--- src/rtl/ysyx_23060240_sram_rd_arbiter.sv ---
// Two-master AXI4-Lite read-channel arbiter (IFU=M0, LSU=M1) onto one SRAM read port, one read in flight.
// Define ARB_ROUND_ROBIN_EN for round-robin tie-breaking; default is fixed priority with M1 winning ties.
module ysyx_23060240_sram_rd_arbiter #(
    parameter int ADDR_W = 32,
    parameter int DATA_W = 32
) (
    input  logic              clk,
    input  logic              rst_n,
    input  logic [ADDR_W-1:0] m0_araddr,
    input  logic              m0_arvalid,
    output logic              m0_arready,
    output logic              m0_rvalid,
    output logic [DATA_W-1:0] m0_rdata,
    input  logic              m0_rready,
    input  logic [ADDR_W-1:0] m1_araddr,
    input  logic              m1_arvalid,
    output logic              m1_arready,
    output logic              m1_rvalid,
    output logic [DATA_W-1:0] m1_rdata,
    input  logic              m1_rready,
    output logic [ADDR_W-1:0] s_araddr,
    output logic              s_arvalid,
    input  logic              s_arready,
    input  logic              s_rvalid,
    input  logic [DATA_W-1:0] s_rdata,
    output logic              s_rready,
    output logic [1:0]        grant
);

    // Handshakes: a transfer happens on a rising edge where valid and ready are both high;
    // a master holds valid and payload stable until then.
    typedef enum logic [1:0] {
        IDLE    = 2'd0,
        SEND_AR = 2'd1,
        WAIT_R  = 2'd2
    } state_t;

    state_t            state, state_nxt;
    logic [1:0]        grant_nxt;
    logic [ADDR_W-1:0] addr_q, addr_nxt;
    logic              arvalid_nxt;
    logic              win0, win1;

`ifdef ARB_ROUND_ROBIN_EN
    // last_m1 = 1 when M1 was the most recent master accepted.
    logic last_m1, last_m1_nxt;
    assign win1 = m1_arvalid && (!m0_arvalid || !last_m1);
`else
    assign win1 = m1_arvalid;
`endif
    assign win0 = m0_arvalid && !win1;

    assign s_araddr = addr_q;

    always_comb begin
        state_nxt   = state;
        grant_nxt   = grant;
        addr_nxt    = addr_q;
        arvalid_nxt = s_arvalid;
        m0_arready  = 1'b0;
        m1_arready  = 1'b0;
        m0_rvalid   = 1'b0;
        m1_rvalid   = 1'b0;
        m0_rdata    = '0;
        m1_rdata    = '0;
        s_rready    = 1'b0;
`ifdef ARB_ROUND_ROBIN_EN
        last_m1_nxt = last_m1;
`endif
        case (state)
            IDLE: begin
                // Ready is withheld during reset so no request is accepted then dropped.
                if (rst_n) begin
                    m0_arready = win0;
                    m1_arready = win1;
                    if (win0 || win1) begin
                        state_nxt   = SEND_AR;
                        grant_nxt   = {win1, win0};
                        addr_nxt    = win1 ? m1_araddr : m0_araddr;
                        arvalid_nxt = 1'b1;
`ifdef ARB_ROUND_ROBIN_EN
                        last_m1_nxt = win1;
`endif
                    end
                end
            end
            SEND_AR: begin
                if (s_arready) begin
                    state_nxt   = WAIT_R;
                    arvalid_nxt = 1'b0;
                end
            end
            WAIT_R: begin
                if (grant[1]) begin
                    s_rready  = m1_rready;
                    m1_rvalid = s_rvalid;
                    m1_rdata  = s_rdata;
                end else if (grant[0]) begin
                    s_rready  = m0_rready;
                    m0_rvalid = s_rvalid;
                    m0_rdata  = s_rdata;
                end
                if (s_rvalid && s_rready) begin
                    state_nxt = IDLE;
                    grant_nxt = 2'b00;
                end
            end
            default: begin
                state_nxt   = IDLE;
                grant_nxt   = 2'b00;
                arvalid_nxt = 1'b0;
            end
        endcase
    end

    always_ff @(posedge clk) begin
        if (!rst_n) begin
            state     <= IDLE;
            grant     <= 2'b00;
            addr_q    <= '0;
            s_arvalid <= 1'b0;
`ifdef ARB_ROUND_ROBIN_EN
            last_m1   <= 1'b1;
`endif
        end else begin
            state     <= state_nxt;
            grant     <= grant_nxt;
            addr_q    <= addr_nxt;
            s_arvalid <= arvalid_nxt;
`ifdef ARB_ROUND_ROBIN_EN
            last_m1   <= last_m1_nxt;
`endif
        end
    end

`ifndef SYNTHESIS
    // The SRAM may only present read data while a read is outstanding.
    spurious_rvalid: assert property (@(posedge clk) disable iff (!rst_n)
        s_rvalid |-> (state == WAIT_R));
`endif

endmodule
--- config.mk ---
export PLATFORM = ihp-sg13g2
export DESIGN_NAME = ysyx_23060240_sram_rd_arbiter
export DESIGN_NICKNAME = d
export VERILOG_FILES = /design/src/rtl/ysyx_23060240_sram_rd_arbiter.sv
export SDC_FILE = /design/constraint.sdc
export NUM_CORES = 1
export LEC_CHECK = 0
export BUFFER_PORTS_ARGS = -buffer_cell sg13g2_buf_4
export CELL_PAD_IN_SITES_DETAIL_PLACEMENT = 1
export CELL_PAD_IN_SITES_GLOBAL_PLACEMENT = 2
export CORE_MARGIN = 20
export CORE_UTILIZATION = 25
export CTS_CLUSTER_SIZE = 8
export DETAILED_ROUTE_END_ITERATION = 8
export HOLD_SLACK_MARGIN = 0.02
export PLACE_DENSITY_LB_ADDON = 0.1
export SLEW_MARGIN = 30
export SYNTH_ARGS = -nofsm -noshare
export SYNTH_HDL_FRONTEND = slang
export SYNTH_SLANG_ARGS = --single-unit
export TNS_END_PERCENT = 50
--- constraint.sdc ---
create_clock -name clk -period 1.6 [get_ports clk]
set_clock_uncertainty 0.05 [all_clocks]
set_input_delay 0.32 -clock clk [delete_from_list [all_inputs] [get_ports clk]]
set_output_delay 0.32 -clock clk [all_outputs]
set_load 0.005 [all_outputs]
* Yosys cells after proc, flatten, opt, wreduce, memory -nomap -nowiden
Index checks and enable logic that the tools add are counted.
Storage, ports and cells: input bits 104, flip-flop bits (word level) 37
Operators by class: bitwise gates (word level) 2, eq/ne operators 5, mux-type cells 28, reduce and logical (&&, ||, !) cells 9
Operator list (count):
- $mux 32 | 6
- $mux 1 | 15
- $pmux 2 s3 | 2
- $reduce_and 3->1 | 3
- $mux 2 | 4
- $ne 2x2->1 const B | 3
- $pmux 1 s3 | 1
- $eq 2x1->1 const B | 1
- $eq 2x2->1 const B | 1
- $logic_and 1x1->1 | 2
- $logic_not 2->1 | 1
- $not 1->1 | 2
- $reduce_and 2->1 | 1
- $logic_not 1->1 | 1
- $logic_or 1x1->1 | 1

* Depth between registers and ports, before layout
depth in word-level cells 6, depth in mapped cells 7, gate-level depth less buffers 4

* Worst setup path after synthesis
Ideal clock, no wire load.
path type register to output, from register state[0], to output m0_rdata[10], stages on the path, launching flop included 6, arrival 0.780 ns, data required time 1.230 ns, path buffers 1, path slack 0.450 ns, cells stage by stage dfrbpq_1 -> inv_8 -> nand2_2 -> nor3_2 -> buf_8 -> and2_1
On the way: cells in the longest elaborated chain, start to end 2
RTL lines:
- from (decl) | RTL line 38 | state_t state, state_nxt;
- from (signal assigned) | RTL line 126 | state <= state_nxt;
- $eq 2x2->1 | RTL line 70 | case (state)
- $mux 32 | RTL line 70
- to (decl) | RTL line 13 | output logic [DATA_W-1:0] m0_rdata,
Every way passes these cells.

* Worst setup path after layout
from register state[0], to output m0_rdata[28]
The elaborated chain is that of the path after synthesis.

==> flow_summary.json <==
{
  "run_status": "finished clean",
  "drc": 0,
  "max-slew-margin-rel": 0.898,
  "grt_first_pass_wirelength_um": 25500,
  "wire_per_inst_um": 30.5,
  "drt_iter0_markers": 75,
  "detail_route.wirelength_um": 17300,
  "cts_tree": "done",
  "core_box_area_um2": 19100,
  "drv_fanout": 0,
  "setup.worst_path.start_class": "flop",
  "gpl.final_weighted_congestion": 0.600,
  "cts.reportedPaths.clkPinSlew_ns": 0.03,
  "worst_ep_required_time_ns": 1.23,
  "clock_sink_count": 37,
  "antenna_cells": 0,
  "average_size_of_a_mapped_cell_um2": 16.6,
  "hold_viol_final": 0,
  "most-common-layout-cells": "sg13g2_buf_4, sg13g2_and2_1, sg13g2_tiehi, sg13g2_nor2_1, sg13g2_dfrbpq_1",
  "final-max-slew-violation-count": 0,
  "placement.io_buffers": 207,
  "grt_setup_unrepaired": "no",
  "post_route_cells_drive_above_1_share": 0.455,
  "ctsLongestPathBuffers": 2,
  "critPathTopFamily": "buffers and inverters",
  "tap-cell-count": 0,
  "floorplan.die_area_um2": 32600,
  "cts.htree.levels": 3,
  "final_design_area_no_fill_um2": 8230,
  "initial_core_util": 0.259,
  "cts.hold.buffers_added": 0,
  "track_usage": 0.0717,
  "min_period_over_period": 0.927,
  "die_w_um": 180,
  "finish.utilization": 0.432,
  "synthesis.area_um2": 4930,
  "hold_path.class": "flop to flop",
  "antenna_left": 0,
  "grt_antenna_before_repair": 0,
  "placement_rows": 36,
  "power.density_cell_area_nw_per_um2": 338,
  "static-leakage-power_nw": 696,
  "num_vias": 2707,
  "drt_pre_antenna_iters": 4,
  "vias_per_cell": 4.77,
  "post_dp_cell_area_um2": 7970,
  "finalSetupViolations": 0,
  "multiInputGateArea_um2": 2570,
  "end_kind": "output pin",
  "clk_root_buffer_cell": "sg13g2_buf_8",
  "share_of_yosys_cell_area_claimed_by_the_top_area_cell_type": 0.367,
  "n_fill_cell": 1377,
  "synth.yosys.warnings": 1,
  "die_h_um": 180,
  "worst-path-max-fanout": 8,
  "synth_area_leaders": "sg13g2_dfrbpq_1, sg13g2_and2_1, sg13g2_mux2_1",
  "critPathKind": "flop to output pin",
  "final_period_minus_worst_setup_slack_ns": 1.48,
  "grt_pass1_vias": 3074,
  "worstPathArrival_ns": 1.11,
  "setup-tns-final_ns": 0,
  "worst-path-buf-inv": 4,
  "critical_path.slowest_cell": "sg13g2_dfrbpq_2",
  "post-synth-top-area-cell": "sg13g2_dfrbpq_1",
  "boundaryPins": 208,
  "place.detailed.hpwl_um": 15500,
  "design_power_total_w": 0.00278,
  "nets": 670,
  "max-vdd-ir-drop_mv": 5.44,
  "post_synth_inst_count": 297,
  "clock_latency_ns": 0.17,
  "layout.area.seq_um2": 1810,
  "netlist-cell-type-count": 29,
  "maximum_number_of_pins_on_one_net_before_global_route_repair": 9,
  "max_cap_violations": 0,
  "overflow": 0,
  "worst_pin_slew_ns": 0.257,
  "final_common_cell": "sg13g2_buf_4",
  "cp_slowest_stage_delay_ns": 0.24,
  "area_growth_pct": 66.9,
  "path_cells": "inv_8, nand2_2, nor3_2, buf_8, buf_1, and2_1, buf_4",
  "seq_area_frac_synth": 0.367,
  "cts-buffers-inserted": 9,
  "synth-seq-cells": 37,
  "max_clock_freq_mhz": 674
}
[routing by layer]
layer / track usage / up-vias / routed length [um]
Metal5: 0 / - / 0
Metal4: 0.00274 / 0 / 166
Metal3: 0.0993 / 14 / 6720
Metal2: 0.197 / 1197 / 10400
Metal1: - / 1496 / -
[registers in the layout, summed over array words and instances (netlist names)]
| signal | flops |
|---|---|
| s_araddr | 32 |
| s_arvalid | 1 |
| grant | 2 |
| state | 2 |
[power breakdown]
part	internal, W	switching [W]
Clock	0.000419	0.000266
Sequential	0.00139	0.0000495
Combinational	0.000405	0.000256
[cell type report]
class,count,area share
Tie cell,37,0.0326
Sequential cell,37,0.220
Clock buffer,9,0.0258
Inverter,6,0.00551
Timing Repair Buffer,244,0.402
Multi-Input combinational cell,231,0.312
Clock inverter,3,0.00198
[worst min-delay path: stages, from the launching register on]
cell and delay, ns:
sg13g2_dfrbpq_1 0.17, sg13g2_nor2b_1 0.06, sg13g2_nor3_1 0.04
[stage by stage]
stage          hold slack (ns)  cells  worst slack (ns)
6_report                 0.258    567             0.117
5_1_grt                  0.279    567            0.0390
4_1_cts                  0.259    567            0.0451
3_5_place_dp             0.251    554             0.182
3_3_place_gp             0.249    553             0.206
2_1_floorplan            0.240    333             0.450
[cells in the mapped netlist]
library cell     instances
sg13g2_and3_1            1
sg13g2_nor3_1            6
sg13g2_nand2b_2          1
sg13g2_a22oi_1           1
sg13g2_nand2_2           1
sg13g2_inv_1             5
sg13g2_o21ai_1           2
sg13g2_a21o_1            2
sg13g2_inv_8             1
sg13g2_nand2_1           4
sg13g2_buf_16            4
sg13g2_nor3_2           29
sg13g2_nor2_2            2
sg13g2_mux2_1           32
sg13g2_a21oi_1           4
sg13g2_buf_8            11
sg13g2_buf_2             3
sg13g2_or2_1             2
sg13g2_nand3b_1          2
sg13g2_nand4_1           2
sg13g2_nor2b_1          33
sg13g2_nor2_1           36
sg13g2_nand2b_1          2
sg13g2_buf_4             1
sg13g2_tiehi             1
sg13g2_buf_1             3
sg13g2_and2_1           68
sg13g2_a221oi_1          1
sg13g2_dfrbpq_1         37
[cells by family (layout without fill, tap and decap cells)]
group	after synthesis	count (layout)	synth area share
AND/OR/NAND/NOR	189	189	0.381
flip-flops	37	37	0.367
multiplexers	32	32	0.118
buffers and inverters	28	262	0.111
AO/OA/AOI/OAI	10	10	0.0213
other	1	37	0.00147
[repair_timing]
action,in CTS,in global routing
pin swaps,1,0
endpoints found under the setup margin,17,31
setup buffers,1,0
gates resized for setup,2,2
[path summary, 6_finish.rpt]
| kind | startpoint | end | slack [ns] | cells after the start |
|---|---|---|---|---|
| setup / recovery | state[0] | m0_rdata[28] | 0.12 | 7 |
| hold / removal | s_araddr[0] | s_araddr[0] | 0.26 | 2 |
| setup reg to reg | state[1] | s_araddr[17] | 0.37 | 9 |
| hold reg to reg | s_araddr[0] | s_araddr[0] | 0.26 | 2 |
Note: power is estimated with default switching activity, not from simulation.
